==> src/rtl/datapath_pkg.sv <==
// Shared definitions for the sequenced datapath.
// Contents: op-kind, ALU-op and shift codes; FSM state encoding; flag bit
// positions inside the {N, V, Z} status vector.
package datapath_pkg;

  localparam logic [1:0] OPK_ALU  = 2'd0;
  localparam logic [1:0] OPK_MOVI = 2'd1;
  localparam logic [1:0] OPK_CMP  = 2'd2;
  localparam logic [1:0] OPK_RSVD = 2'd3;

  localparam logic [1:0] ALUOP_ADD  = 2'd0;
  localparam logic [1:0] ALUOP_SUB  = 2'd1;
  localparam logic [1:0] ALUOP_AND  = 2'd2;
  localparam logic [1:0] ALUOP_NOTB = 2'd3;

  localparam logic [1:0] SHIFT_NONE = 2'd0;
  localparam logic [1:0] SHIFT_LSL1 = 2'd1;
  localparam logic [1:0] SHIFT_LSR1 = 2'd2;
  localparam logic [1:0] SHIFT_ASR1 = 2'd3;

  localparam int FLAG_Z = 0;
  localparam int FLAG_V = 1;
  localparam int FLAG_N = 2;

  typedef enum logic [2:0] {
    ST_IDLE = 3'd0,
    ST_RDA  = 3'd1,
    ST_RDB  = 3'd2,
    ST_EXEC = 3'd3,
    ST_WB   = 3'd4
  } state_e;

endpackage

==> src/rtl/datapath_seq_regfile.sv <==
// Parametrised register file: one synchronous write port, one
// combinational read port. Contents are deliberately not reset.
// Ports: clk; we/waddr/wdata write port; raddr -> rdata read port.
module regfile_param
  import datapath_pkg::*;
#(
  parameter int WIDTH = 16,
  parameter int NREGS = 8,
  localparam int RW = $clog2(NREGS)
) (
  input  logic             clk,
  input  logic             we,
  input  logic [RW-1:0]    waddr,
  input  logic [WIDTH-1:0] wdata,
  input  logic [RW-1:0]    raddr,
  output logic [WIDTH-1:0] rdata
);

  logic [WIDTH-1:0] mem_q [NREGS];

  // Register storage write port
  always_ff @(posedge clk) begin
    if (we) begin
      mem_q[waddr] <= wdata;
    end
  end

  assign rdata = mem_q[raddr];

endmodule

==> src/rtl/datapath_seq.sv <==
// Self-sequenced datapath: register file, A/B operand registers, shifter,
// ALU, result register C and {N, V, Z} flags. One op is accepted through a
// valid/ready handshake and stepped through RDA/RDB/EXEC/WB internally.
// Ports: clk, reset (sync, active-high); op_* request with op_ready;
// ext_* host register load (IDLE only); result (C), flags {N,V,Z}, done.
module datapath_seq
  import datapath_pkg::*;
#(
  parameter int WIDTH = 16,
  parameter int NREGS = 8,
  parameter int IMM_W = 5,
  localparam int RW = $clog2(NREGS)
) (
  input  logic             clk,
  input  logic             reset,
  input  logic             op_valid,
  output logic             op_ready,
  input  logic [1:0]       op_kind,
  input  logic [RW-1:0]    op_rn,
  input  logic [RW-1:0]    op_rm,
  input  logic [RW-1:0]    op_rd,
  input  logic [1:0]       op_aluop,
  input  logic [1:0]       op_shift,
  input  logic             op_asel,
  input  logic             op_bsel,
  input  logic [IMM_W-1:0] op_imm,
  input  logic             ext_write,
  input  logic [RW-1:0]    ext_num,
  input  logic [WIDTH-1:0] ext_data,
  output logic [WIDTH-1:0] result,
  output logic [2:0]       flags,
  output logic             done
);

  state_e           state_q, state_d;
  logic [WIDTH-1:0] a_q, a_d, b_q, b_d, c_q, c_d;
  logic [2:0]       flags_q, flags_d;
  logic             done_q, done_d, ready_q, ready_d;
  logic [1:0]       kind_q, kind_d, aluop_q, aluop_d, shift_q, shift_d;
  logic [RW-1:0]    rn_q, rn_d, rm_q, rm_d, rd_q, rd_d;
  logic             asel_q, asel_d, bsel_q, bsel_d;
  logic [IMM_W-1:0] imm_q, imm_d;

  logic             rf_we_s;
  logic [RW-1:0]    rf_waddr_s, rf_raddr_s;
  logic [WIDTH-1:0] rf_wdata_s, rf_rdata_s;
  logic [WIDTH-1:0] opa_s, opb_s;
  logic [WIDTH:0]   alu_s;

  function automatic logic [WIDTH-1:0] shift_b(input logic [WIDTH-1:0] b,
                                               input logic [1:0] mode);
    logic [WIDTH-1:0] r;
    case (mode)
      SHIFT_NONE: r = b;
      SHIFT_LSL1: r = {b[WIDTH-2:0], 1'b0};
      SHIFT_LSR1: r = {1'b0, b[WIDTH-1:1]};
      SHIFT_ASR1: r = {b[WIDTH-1], b[WIDTH-1:1]};
      default:    r = b;
    endcase
    return r;
  endfunction

  // Returns {V, result}; V only meaningful for ADD/SUB.
  function automatic logic [WIDTH:0] alu_f(input logic [WIDTH-1:0] a,
                                           input logic [WIDTH-1:0] b,
                                           input logic [1:0] op);
    logic [WIDTH-1:0] r;
    logic v;
    case (op)
      ALUOP_ADD: begin
        r = a + b;
        v = (a[WIDTH-1] == b[WIDTH-1]) && (r[WIDTH-1] != a[WIDTH-1]);
      end
      ALUOP_SUB: begin
        r = a - b;
        v = (a[WIDTH-1] != b[WIDTH-1]) && (r[WIDTH-1] != a[WIDTH-1]);
      end
      ALUOP_AND: begin
        r = a & b;
        v = 1'b0;
      end
      ALUOP_NOTB: begin
        r = ~b;
        v = 1'b0;
      end
      default: begin
        r = {WIDTH{1'b0}};
        v = 1'b0;
      end
    endcase
    return {v, r};
  endfunction

  // Operand selection and ALU evaluation from the A/B registers
  always_comb begin
    if (asel_q) begin
      opa_s = {WIDTH{1'b0}};
    end else begin
      opa_s = a_q;
    end
    if (bsel_q) begin
      opb_s = {{(WIDTH-IMM_W){1'b0}}, imm_q};
    end else begin
      opb_s = shift_b(b_q, shift_q);
    end
    alu_s = alu_f(opa_s, opb_s, aluop_q);
  end

  // Next-state, datapath-register and register-file port control
  always_comb begin
    state_d = state_q;
    a_d = a_q;
    b_d = b_q;
    c_d = c_q;
    flags_d = flags_q;
    done_d = 1'b0;
    kind_d = kind_q;
    aluop_d = aluop_q;
    shift_d = shift_q;
    rn_d = rn_q;
    rm_d = rm_q;
    rd_d = rd_q;
    asel_d = asel_q;
    bsel_d = bsel_q;
    imm_d = imm_q;
    rf_we_s = 1'b0;
    rf_waddr_s = rd_q;
    rf_wdata_s = c_q;
    // The single read port serves rn during RDA and rm during RDB.
    if (state_q == ST_RDB) begin
      rf_raddr_s = rm_q;
    end else begin
      rf_raddr_s = rn_q;
    end

    case (state_q)
      ST_IDLE: begin
        if (ext_write) begin
          rf_we_s = 1'b1;
          rf_waddr_s = ext_num;
          rf_wdata_s = ext_data;
        end else begin
          rf_we_s = 1'b0;
        end
        if (op_valid) begin
          kind_d = op_kind;
          aluop_d = op_aluop;
          shift_d = op_shift;
          rn_d = op_rn;
          rm_d = op_rm;
          rd_d = op_rd;
          asel_d = op_asel;
          bsel_d = op_bsel;
          imm_d = op_imm;
          case (op_kind)
            OPK_ALU, OPK_CMP: state_d = ST_RDA;
            OPK_MOVI: begin
              c_d = {{(WIDTH-IMM_W){op_imm[IMM_W-1]}}, op_imm};
              state_d = ST_WB;
            end
            default: done_d = 1'b1;
          endcase
        end else begin
          state_d = ST_IDLE;
        end
      end
      ST_RDA: begin
        a_d = rf_rdata_s;
        state_d = ST_RDB;
      end
      ST_RDB: begin
        b_d = rf_rdata_s;
        state_d = ST_EXEC;
      end
      ST_EXEC: begin
        flags_d[FLAG_Z] = (alu_s[WIDTH-1:0] == {WIDTH{1'b0}});
        flags_d[FLAG_N] = alu_s[WIDTH-1];
        flags_d[FLAG_V] = alu_s[WIDTH];
        if (kind_q == OPK_ALU) begin
          c_d = alu_s[WIDTH-1:0];
          state_d = ST_WB;
        end else begin
          done_d = 1'b1;
          state_d = ST_IDLE;
        end
      end
      ST_WB: begin
        rf_we_s = 1'b1;
        done_d = 1'b1;
        state_d = ST_IDLE;
      end
      default: state_d = ST_IDLE;
    endcase

    ready_d = (state_d == ST_IDLE);
  end

  // State and datapath registers with synchronous reset
  always_ff @(posedge clk) begin
    if (reset) begin
      state_q <= ST_IDLE;
      a_q <= {WIDTH{1'b0}};
      b_q <= {WIDTH{1'b0}};
      c_q <= {WIDTH{1'b0}};
      flags_q <= 3'b000;
      done_q <= 1'b0;
      ready_q <= 1'b1;
      kind_q <= 2'd0;
      aluop_q <= 2'd0;
      shift_q <= 2'd0;
      rn_q <= {RW{1'b0}};
      rm_q <= {RW{1'b0}};
      rd_q <= {RW{1'b0}};
      asel_q <= 1'b0;
      bsel_q <= 1'b0;
      imm_q <= {IMM_W{1'b0}};
    end else begin
      state_q <= state_d;
      a_q <= a_d;
      b_q <= b_d;
      c_q <= c_d;
      flags_q <= flags_d;
      done_q <= done_d;
      ready_q <= ready_d;
      kind_q <= kind_d;
      aluop_q <= aluop_d;
      shift_q <= shift_d;
      rn_q <= rn_d;
      rm_q <= rm_d;
      rd_q <= rd_d;
      asel_q <= asel_d;
      bsel_q <= bsel_d;
      imm_q <= imm_d;
    end
  end

  // Reset wins over any register-file write in the same cycle.
  regfile_param #(.WIDTH(WIDTH), .NREGS(NREGS)) u_rf (
    .clk   (clk),
    .we    (rf_we_s & ~reset),
    .waddr (rf_waddr_s),
    .wdata (rf_wdata_s),
    .raddr (rf_raddr_s),
    .rdata (rf_rdata_s)
  );

  assign op_ready = ready_q;
  assign result   = c_q;
  assign flags    = flags_q;
  assign done     = done_q;

endmodule

==> config.mk <==
export PLATFORM = ihp-sg13g2
export DESIGN_NAME = datapath_seq
export DESIGN_NICKNAME = d
export VERILOG_FILES = /design/src/rtl/datapath_pkg.sv /design/src/rtl/datapath_seq_regfile.sv /design/src/rtl/datapath_seq.sv
export SDC_FILE = /design/constraint.sdc
export NUM_CORES = 1
export LEC_CHECK = 0
export BUFFER_PORTS_ARGS = -buffer_cell sg13g2_buf_4
export CORE_MARGIN = 25
export CORE_UTILIZATION = 50
export DETAILED_ROUTE_END_ITERATION = 12
export MAX_ROUTING_LAYER = Metal4
export PLACE_DENSITY = 0.81
export SYNTH_ARGS = -nofsm -noshare
export SYNTH_HDL_FRONTEND = slang
export SYNTH_HIERARCHICAL = 1
export SYNTH_SLANG_ARGS = --single-unit
==> constraint.sdc <==
create_clock -name clk -period 4.3 [get_ports clk]
set_input_delay 0.215 -clock clk [delete_from_list [all_inputs] [get_ports clk]]
set_output_delay 0.215 -clock clk [all_outputs]
set_load 0.01 [all_outputs]
# Word-level counts from Yosys, hierarchy flattened
# Memories as Yosys holds them, arrays and structs flattened.
# Index checks and enable logic that the tools add are counted.
# totals
in_bits	45
romBits	0
latch_bits	0
n_memories	1
reg_bits	78
mem_bits_rw	128
# memory_table
name	depth	width	read_ports	rd_ports_with_merged_regs	write_ports	line	rtl
u_rf.mem_q	8	16	1	0	1	datapath_seq_regfile.sv:19	logic [WIDTH-1:0] mem_q [NREGS];
# classes
n_div	0
addsub	2
order_cmp	0
n_reduce_logical	15
mul	0
n_mux	26
bitwise	4
n_shift	0
eq_ne	19
# ops
operator	count
16-bit case mux with 4 select lines	2
16-bit 2-to-1 mux	7
16-bit case mux with 2 select lines	1
16-bit adder	1
16-bit AND	1
16-bit zero test	1
16-bit NOT	1
16-bit subtractor	1
3-bit 2-to-1 mux	5
3-bit case mux with 4 select lines	1
2-bit equality test, second input constant	5
2-bit zero test	4
2-bit by 1-bit equality test with 1-bit output, second input constant	3
3-bit by 2-bit equality test with 1-bit output, second input constant	2
3-bit zero test	2
1-bit 2-to-1 mux	6
1-bit case mux with 3 select lines	2
3-bit case mux with 2 select lines	1
2-bit != test, second input constant	2
4-bit AND reduction	1
2-bit OR reduction	2
3-bit by 1-bit equality test with 1-bit output, second input constant	1
3-bit equality test, second input constant	1
1-bit != test	3
9 further kinds	10

# Longest topological paths before layout
# Gate-level depths: netlist of the first run.
# depth
ltp_word	7
mapped_depth	18
mapped_depth_nobuf	14

# By module
# Netlist of the first run, hierarchy kept.
# by_module_without_submodules
mod	seq_area_each_um2	cells_per_inst	n_inst	area_per_inst_um2
datapath_seq	3821.1	1009	1	12671.1
regfile_param	6270.6	361	1	10888.2

# Worst setup path after synthesis of the first run
# OpenSTA, ideal clock, no wires.
# synth_path
kind	register to register
from	register shift_q[1]
to	register flags_q[0] (netlist: flags[0])
setup_ps	127
path_stages_with_launch	18
slack_ps	2022
required_time_ps	4173
arrival_ps	2152
cell_sequence	dfrbpq_1 > buf_16 > a21oi_1 > o21ai_1 > buf_1 > nand3_1 > a21o_1 > a21o_1 > or4_1 > buf_2 > nand2_2 > xnor2_1 > mux2_1 > or4_1 > nor2_2 > nand4_1 > or4_1 > o21ai_1
# synth_via
elab_chain_len	6
word_cells_on_any_way	12
cone_classes	add/sub: 2; eq/ne: 3; mux: 3; bitwise: 2; reduce/logical: 2
# synth_lines
item	line	rtl
start, declared	datapath_seq.sv:39	logic [1:0] kind_q, kind_d, aluop_q, aluop_d, shift_q, shift_d;
start signal, assigned	datapath_seq.sv:227	shift_q <= shift_d;
2-bit equality test (tied with other cells)	datapath_seq.sv:53	case (mode)
16-bit case mux with 4 select lines *	datapath_seq.sv:53	
16-bit 2-to-1 mux *	datapath_seq.sv:101	if (bsel_q) begin
16-bit subtractor (tied with other cells)	datapath_seq.sv:75	r = a - b;
16-bit case mux with 4 select lines *	datapath_seq.sv:69	case (op)
16-bit zero test *	datapath_seq.sv:176	flags_d[FLAG_Z] = (alu_s[WIDTH-1:0] == {WIDTH{1'b0}});
end signal, assigned	datapath_seq.sv:222	flags_q <= flags_d;
end, declared	datapath_seq.sv:37	logic [2:0] flags_q, flags_d;
# Mark *: on every way between the ends. The rest lies on a longest branch, timed or not.
# A chain may end at the register's enable or synchronous reset.

# Worst setup path in the final report of the first run
# layout_path
from	register shift_q[0]
to	register flags_q[0] (netlist: flags[0])
# The elaborated chain is that of the path after synthesis.

==> impl_metrics.ini, run 1 <==
[finish]
nets = 1688
seq_area_um2 = 10100
areaGrowthSynthToFinish_pct = 13.2
multi_input_area_um2 = 11900
antennaDiodeCount = 0
drive_gt1_frac = 0.0821
fin_util = 0.572
fill_cells = 2417

[clock_network]
cts_setup_buffers = 0
clkLatencyLatePin_ns = 0.30
clkSinkCount = 206
cts_max_level = 2
cts-root-buf = buf_8
numCtsBuffers = 31
cts_max_path_buffers = 3
hold_buffers = 0
clkTransAtPathRegs_ns = 0.03
cts_resized = 0
cts_tree = built

[timing]
fmax_mhz = 336
setup_violations = 0
min_period_over_period = 0.693
final-hold-violation-count = 0
drv_slew = 0
fin_skew_ns = 0.00754
period_needed_ns = 2.98
worst_pin_slew_ns = 0.518
rsz0062_at_grt = false
finalSetupTns_ns = 0
fanout_violations = 0
slew_headroom = 0.793

[power]
power.density_nw_per_um2 = 218
ir_drop_v = 0.00471
leakage_nw = 1410

[worst_hold_path]
min_path_type = in -> reg

[global_routing]
grt_max_degree = 9
grt_pass1_vias = 10800
grt_usage = 0.126
grt_pass1_wl_um = 77400
antenna_found_initial = 0
overflow = 0

[logic_synthesis]
synth_seq_cells = 206
syn_inst = 1370
synth_ff_type = dfrbpq_1
synth_top_area_frac = 0.428
netlist_area_um2 = 23600
ys_seq_area_frac = 0.428
syn_avg_cell_area_um2 = 17.2
synthTopCellsByArea = dfrbpq_1, mux2_1, nand2_1
ys_types = 39
netlist_top_cells_count = dfrbpq_1, nand2_1, mux2_1, nor2_1, a21oi_1
ys_warn_count = 4
yosysTopAreaCell = dfrbpq_1
synth.most_common_cell = dfrbpq_1

[routing]
routed_wl_um = 50600
drtIter0Drc = 771
antenna_left = 0
drcViolationCount = 0
vias_per_cell = 6.66
route.vias.total = 10900
drt-wirelength-per-cell_um = 30.8
drt_first_pass_iters = 5

[floorplanning]
die_x_um = 267
die_h_um = 267
initial_core_util = 0.505
row_count = 57
tapCellCount = 0
ios = 66
coreArea_um2 = 46600
die-area_um2 = 71300

[placement]
io_buffer_count = 65
dp_hpwl_um = 39500
gp_congestion = 0.657

[worst_setup_path]
critPathMaxFanout = 6
r2r-start = shift_q[0]
endpoint_kind = flip-flop
worst_r2r_path_depth = 15
worstSetupStartpointType = flip-flop
crit_arrival_ns = 3.16
crit_start = shift_q[0]
crit_type = reg -> reg
required_ns = 4.48
reg2reg_to = flags[0]
crit_path_end = flags[0]
r2r_slack_ns = 1.32

[run]
max_cap_violations = 0

[outcome]
status = completed
[cell families (layout without fill, tap and decap cells)]
| group | Yosys count | in the layout | synth area share |
|---|---|---|---|
| flops | 206 | 206 | 0.428 |
| mux | 224 | 224 | 0.201 |
| xor+xnor | 21 | 21 | 0.0129 |
| other cells | 2 | 206 | 0.000616 |
| buf+inv | 145 | 215 | 0.0646 |
| simple gates | 512 | 512 | 0.182 |
| compound gates | 260 | 260 | 0.110 |
[worst min path at each step]
| stage | from | endpoint | slack (ns) | cells past startpoint |
|---|---|---|---|---|
| after floorplan | imm_q[2] | imm_q[2] | 0.28 | 2 |
| after global placement | rm_q[2] | rm_q[2] | 0.29 | 2 |
| after detailed placement | flags[1] | flags[1] | 0.29 | 2 |
| after CTS | op_aluop[0] | aluop_q[0] | 0.07 | 3 |
| after global routing | op_aluop[0] | aluop_q[0] | 0.06 | 3 |
| final | op_aluop[0] | aluop_q[0] | 0.08 | 3 |
[stage by stage]
step | hold slack (ns) | power (mW) | area (µm²) | cells | worst slack (ns)
3_5_place_dp | 0.293 | 4.22 | 25300 | 1610 | 1.41
2_1_floorplan | 0.275 | 3.98 | 25000 | 1574 | 2.02
4_1_cts | 0.0674 | 5.80 | 26700 | 1644 | 1.38
6_report | 0.0847 | 5.82 | 26700 | 1644 | 1.32
5_1_grt | 0.0618 | 5.99 | 26700 | 1644 | 1.14
3_3_place_gp | 0.289 | 4.18 | 25300 | 1610 | 1.51
[power by group]
| part | internal, mW | total (mW) | switching, mW |
|---|---|---|---|
| clock network | 1.03 | 1.58 | 0.557 |
| registers | 3.08 | 3.22 | 0.140 |
| logic | 0.522 | 1.02 | 0.494 |
[cells in the final DEF (no fill, tap or decap), types with 2 or more instances in the layout]
cell and count:
dfrbpq_1 206, tiehi 206, nand2_1 189, mux2_1 175
nor2_1 114, a21oi_1 113, buf_1 98, o21ai_1 83
buf_4 65, nand2b_1 39, nor3_1 35, mux4_1 32
buf_16 28, nor2b_1 26, nand3_1 26, a21o_1 21
a221oi_1 21, xnor2_1 21, a22oi_1 19, mux2_2 17
inv_1 16, and2_1 14, nand4_1 12, or3_1 11
or2_1 8, nor4_1 8, or4_1 7, nor2_2 6
buf_8 5, nand3b_1 4, a21oi_2 3, nand2_2 3
and4_1 3, inv_2 2, and3_1 2, nor3_2 2
nand2b_2 2
[layout make-up]
class,count,area share
Timing Repair Buffer,164,0.0624
Sequential cell,206,0.378
Clock buffer,33,0.0520
Multi-Input combinational cell,1017,0.447
Inverter,17,0.00354
Clock inverter,1,0.000272
Tie cell,206,0.0561
[sequential cells by signal (all words and copies together), names as in the netlist, 3 cells and up]
register and flops:
u_rf/mem_q 128, result 16, rd_q 3, imm_q 5
state_q 3, flags 3, rn_q 3, b_q 16
a_q 16, rm_q 3
[worst max-delay path: stages (launching register included)]
cell      delay (ns)
dfrbpq_1        0.22
buf_1           0.16
mux2_1          0.20
a221oi_1        0.36
a21oi_2         0.12
a221oi_1        0.23
nor4_1          0.11
a21o_1          0.13
a21o_1          0.13
o21ai_1         0.27
o21ai_1         0.14
mux2_1          0.14
a221oi_1        0.12
nand4_1         0.20
or4_1           0.23
o21ai_1         0.08
[metal layers]
layer / wire length [µm] / up-vias / global-route usage / part of all wire
Metal3: 20400 / 486 / 0.132 / 0.40
Metal2: 26400 / 5130 / 0.235 / 0.52
Metal1: - / 5333 / - / -
Metal5: 0 / - / - / 0
Metal4: 3780 / 0 / 0.00923 / 0.075
No activity file was read; power rests on OpenSTA's default activity.
==> run 2, diff against run 1 <==
- clock period: 4.3 -> 3 ns (I/O delays scaled with it)
==> impl_metrics.ini, run 2 (synthesis gave the netlist of run 1 again) <==
[worst_setup_path]
cpLargestDelayFamily = compound AO/OA/AOI/OAI gates
required_ns = 3.17
slowest_delay_ns = 0.25
slowest_stage = o21ai_1
crit_type = reg -> reg
worst_r2r_path_depth = 15
cpMostUsedCell = o21ai_1
worstSetupStartpointType = flip-flop
crit_start = bsel_q
r2r-start = bsel_q
crit_arrival_ns = 2.96
r2r_slack_ns = 0.21
cp.depth = 15
path_cells = buf_1 > nor2_1 > a22oi_1 > a22oi_1 > o21ai_1 > a221oi_1 > nor3_2 > o21ai_1 > a221oi_1 > or4_1 > nand4_1 > o21ai_1 > nand4_1 > or4_1 > o21ai_1
worst-path-buf-inv = 1
crit_path_end = flags[0]
critPathMaxFanout = 7
reg2reg_to = flags[0]
endpoint_kind = flip-flop

[finish]
antennaDiodeCount = 0
regMostFlops = u_rf/mem_q
areaGrowthSynthToFinish_pct = 13.9
nets = 1704
fill_cells = 2394
largest_register_ffs = 128
drive_gt1_frac = 0.0880
final_cell_mix = dfrbpq_1, tiehi, nand2_1

[clock_network]
cts_tree = built
cts-root-buf = buf_8
clkLatencyLatePin_ns = 0.30
numCtsBuffers = 31
cts_max_path_buffers = 3
cts_max_level = 2
clkSinkCount = 206
clkTransAtPathRegs_ns = 0.03

[timing]
fmax_mhz = 359
fanout_violations = 0
whs_ns = 0.0241
drv_slew = 0
fin_skew_ns = 0.00987
period_needed_ns = 2.79
slew_headroom = 0.783
min_period_over_period = 0.930
rsz0062_at_grt = true
final-hold-violation-count = 0
worst_pin_slew_ns = 0.544
setup_violations = 0
finalSetupTns_ns = 0

[global_routing]
grt_usage = 0.125
grt_max_degree = 9
antenna_found_initial = 0
grt_pass1_vias = 10800
overflow = 0
grt_pass1_wl_um = 77000

[routing]
drtIter0Drc = 814
vias_per_cell = 6.61
drt_first_pass_iters = 4
antenna_left = 0
drt-wirelength-per-cell_um = 30.5
routed_wl_um = 50700
route.vias.total = 11000
drcViolationCount = 0

[floorplanning]
tapCellCount = 0
ios = 66
die_h_um = 267
die_x_um = 267
die-area_um2 = 71300
row_count = 57
coreArea_um2 = 46600
initial_core_util = 0.505

[run]
max_cap_violations = 0

[placement]
dp_hpwl_um = 40100
gp_congestion = 0.644
io_buffer_count = 65

[power]
leakage_nw = 1400
power.density_nw_per_um2 = 311
ir_drop_v = 0.00712

[outcome]
status = completed

[worst_hold_path]
min_path_type = in -> reg
-- run 2: worst min path at each step --
| stage | start | end | slack [ns] | cells after the start |
|---|---|---|---|---|
| floorplan | op_aluop[0] | aluop_q[0] | 0.26 | 2 |
| global placement | imm_q[3] | imm_q[3] | 0.29 | 2 |
| detailed placement | imm_q[3] | imm_q[3] | 0.29 | 2 |
| CTS | op_rm[0] | rm_q[0] | 0.004 | 3 |
| global route | op_aluop[0] | aluop_q[0] | 0.006 | 3 |
| finish | op_aluop[0] | aluop_q[0] | 0.02 | 3 |
-- run 2: report_power, final --
group          switching (mW)  internal, mW
Sequential              0.201          4.41
Clock                   0.799          1.47
Combinational           0.716         0.754
Total                    1.72          6.63
-- run 2: per-layer routing --
layer   wire length [µm]  up-vias  GRT usage  share of wire
Metal4              3210        0    0.00839          0.063
Metal1                 -     5375          -              -
Metal3             20400      430      0.128           0.40
Metal2             27100     5175      0.238           0.53
Metal5                 0        -          -              0
-- run 2: repair_timing --
action / CTS / global route
endpoints found under the hold margin: 1 / 1
gates resized for setup: 0 / 2
hold buffers: 1 / 1
endpoints found under the setup margin: 0 / 4
setup buffers: 0 / 8
-- run 2: stage by stage --
step	total power [mW]	setup slack [ns]	std cells	utilization	area, µm²
3_3_place_gp	6.00	0.249	1616	0.543	25300
3_5_place_dp	6.06	0.130	1616	0.543	25300
5_1_grt	8.60	-0.0204	1660	0.575	26800
6_report	8.35	0.211	1660	0.575	26800
4_1_cts	8.32	0.121	1651	0.573	26700
2_1_floorplan	5.71	0.722	1574	-	25000
-- run 2: tightest hold or removal path: cells and delay by family --
kind / cells / cell delay [ns]
AO/OA/AOI/OAI: 1 / 0.05
AND/OR/NAND/NOR: 1 / 0.03
buffers and inverters: 1 / 0.06
-- run 2: layout make-up --
class / instances / area (µm²) / share of cell area
Tie cell: 206 / 1500 / 0.0557
Multi-Input combinational cell: 1017 / 11900 / 0.445
Inverter: 17 / 94.3 / 0.00352
Clock inverter: 1 / 7.26 / 0.000270
Timing Repair Buffer: 180 / 1820 / 0.0679
Sequential cell: 206 / 10100 / 0.376
Clock buffer: 33 / 1390 / 0.0517
==> run 3, diff against run 2 <==
- ABC_AREA: not set -> 1
==> impl_metrics.ini, run 3 <==
[global_routing]
busiest_layer = Metal2
grt_usage = 0.125
grt_util_metal3 = 0.135
grt_pass1_wl_um = 74100
grt_max_degree = 9
grt_use_metal4 = 0.00422
grtUsagemetal2 = 0.232
grt_pass1_vias = 11100
overflow = 0
antenna_found_initial = 0

[timing]
rsz0062_at_grt = false
fin_skew_ns = 0.00575
fmax_mhz = 384
final-hold-violation-count = 0
min_period_over_period = 0.869
finalSetupTns_ns = 0
slew_headroom = 0.832
fanout_violations = 0
period_needed_ns = 2.61
setup_violations = 0
drv_slew = 0
worst_pin_slew_ns = 0.422

[logic_synthesis]
syn_avg_cell_area_um2 = 13.4
ys_warn_count = 4
synthTopCellsByArea = dfrbpq_1, nand2_1, o21ai_1
ys_types = 34
synth_top_area_frac = 0.456
ys_seq_area_frac = 0.456
syn_inst = 1648
netlist_area_um2 = 22100
synth_seq_cells = 206
synth_ff_type = dfrbpq_1
synth.most_common_cell = nand2_1
yosysTopAreaCell = dfrbpq_1
netlist_top_cells_count = nand2_1, o21ai_1, inv_1, dfrbpq_1, a21oi_1

[clock_network]
cts_tree = built
cts_max_level = 2
cts_setup_buffers = 0
clkTransAtPathRegs_ns = 0.03
cts_max_path_buffers = 3
clkLatencyLatePin_ns = 0.31
hold_buffers = 0
clkSinkCount = 206
cts-root-buf = buf_8
cts_resized = 0
numCtsBuffers = 31

[routing]
routed_wl_um = 47600
wl_metal2_um = 24400
vias_per_cell = 5.81
metal3_length_um = 19900
drt-wirelength-per-cell_um = 23.9
route.vias.total = 11600
wl_metal4_um = 3290
drcViolationCount = 0
antenna_left = 0
drt_first_pass_iters = 5
drtIter0Drc = 712

[finish]
areaGrowthSynthToFinish_pct = 16.6
nets = 2033
largest_register_ffs = 128
antennaDiodeCount = 0
regMostFlops = u_rf/mem_q
fin_area_um2 = 25800
drive_gt1_frac = 0.0840
final_cell_mix = nand2_1, o21ai_1, inv_1
final_common_cell = nand2_1

[worst_setup_path]
critPathMaxFanout = 8
worstSetupStartpointType = flip-flop
crit_type = reg -> reg
required_ns = 3.17
endpoint_kind = flip-flop
crit_arrival_ns = 2.78
worst_r2r_path_depth = 25

[floorplanning]
coreArea_um2 = 43600
die_h_um = 260
tapCellCount = 0
initial_core_util = 0.508
die_x_um = 260
row_count = 55
ios = 66
die-area_um2 = 67800

[power]
ir_drop_v = 0.00595
power.density_nw_per_um2 = 358
leakage_nw = 1240

[run]
max_cap_violations = 0

[placement]
dpl_cell_area_um2 = 24400
gp_congestion = 0.626
io_buffer_count = 65
dp_hpwl_um = 38100

[worst_hold_path]
min_path_type = in -> reg
holdPathStages = 3

[outcome]
status = completed
## run 3: cell types whose count changed after synthesis, sizes merged, moves of 35 or more
cell	before	now
nand3	26	78
inv	17	212
mux2	192	6
buf	128	93
nand2	192	439
o21ai	83	211
## run 3: kinds of logic after synthesis
group                  after synthesis  share of synthesized area
AND/OR/NAND/NOR                    728                      0.264
multiplexers                         6                    0.00492
AO/OA/AOI/OAI                      394                      0.167
flip-flops                         206                      0.456
other                                2                   0.000656
XOR/XNOR                             7                    0.00459
buffers and inverters              305                      0.103
## run 3: worst max-delay path, cell delays in order, from the launching register on
cell and delay [ns]:
dfrbpq_1 0.24, nor2_2 0.08, buf_1 0.15, nand2_1 0.07, nand3_1 0.18, nand3_1 0.11
inv_1 0.06, nor2_1 0.06, inv_1 0.08, o21ai_1 0.14, a21oi_1 0.07, nand3b_1 0.20
or3_1 0.19, nor3_1 0.11, nand2_1 0.09, nor2_1 0.07, nand2_1 0.07, nor2_2 0.06
nand2_2 0.06, nor2_2 0.06, nand2_2 0.05, nor2b_2 0.05, nand2_2 0.05, nor2_2 0.07
nand2_2 0.05, a21oi_2 0.05
## run 3: power breakdown
group,switching (mW),internal [mW]
clock,0.809,1.47
combinational,1.13,0.692
sequential,0.274,4.87
## run 3: routing by layer
metal,up-vias,part of all wire
Metal1,5904,-
Metal2,5207,0.51
Metal3,447,0.42
Metal4,0,0.069
Metal5,-,0
## run 3: stage by stage
stage	instances	hold slack, ns	util	power (mW)	setup WS (ns)
after floorplan	1852	0.262	-	6.44	0.789
after global routing	1989	0.0116	0.592	9.63	0.127
after global placement	1955	0.277	0.560	6.85	0.643
final	1989	0.0445	0.592	9.25	0.393
after CTS	1989	0.0176	0.592	9.24	0.450
after detailed placement	1955	0.280	0.560	6.95	0.485
## run 3: layout make-up
cell class,instances,area [µm²]
multi-input combinational,1135,9750
timing repair buffer,196,1920
clock inverter,1,7.26
fill,2407,17800
sequential,206,10100
tie,206,1500
inverter,212,1170
clock buffer,33,1390
## run 3: path summary, 6_finish.rpt
kind	slack, ns	to	startpoint
worst max-delay path	0.39	flags[0]	shift_q[1]
worst min-delay path	0.04	kind_q[1]	op_kind[1]
worst max register to register	0.39	flags[0]	shift_q[1]
worst min register to register	0.29	u_rf/mem_q[0][4]	u_rf/mem_q[0][4]
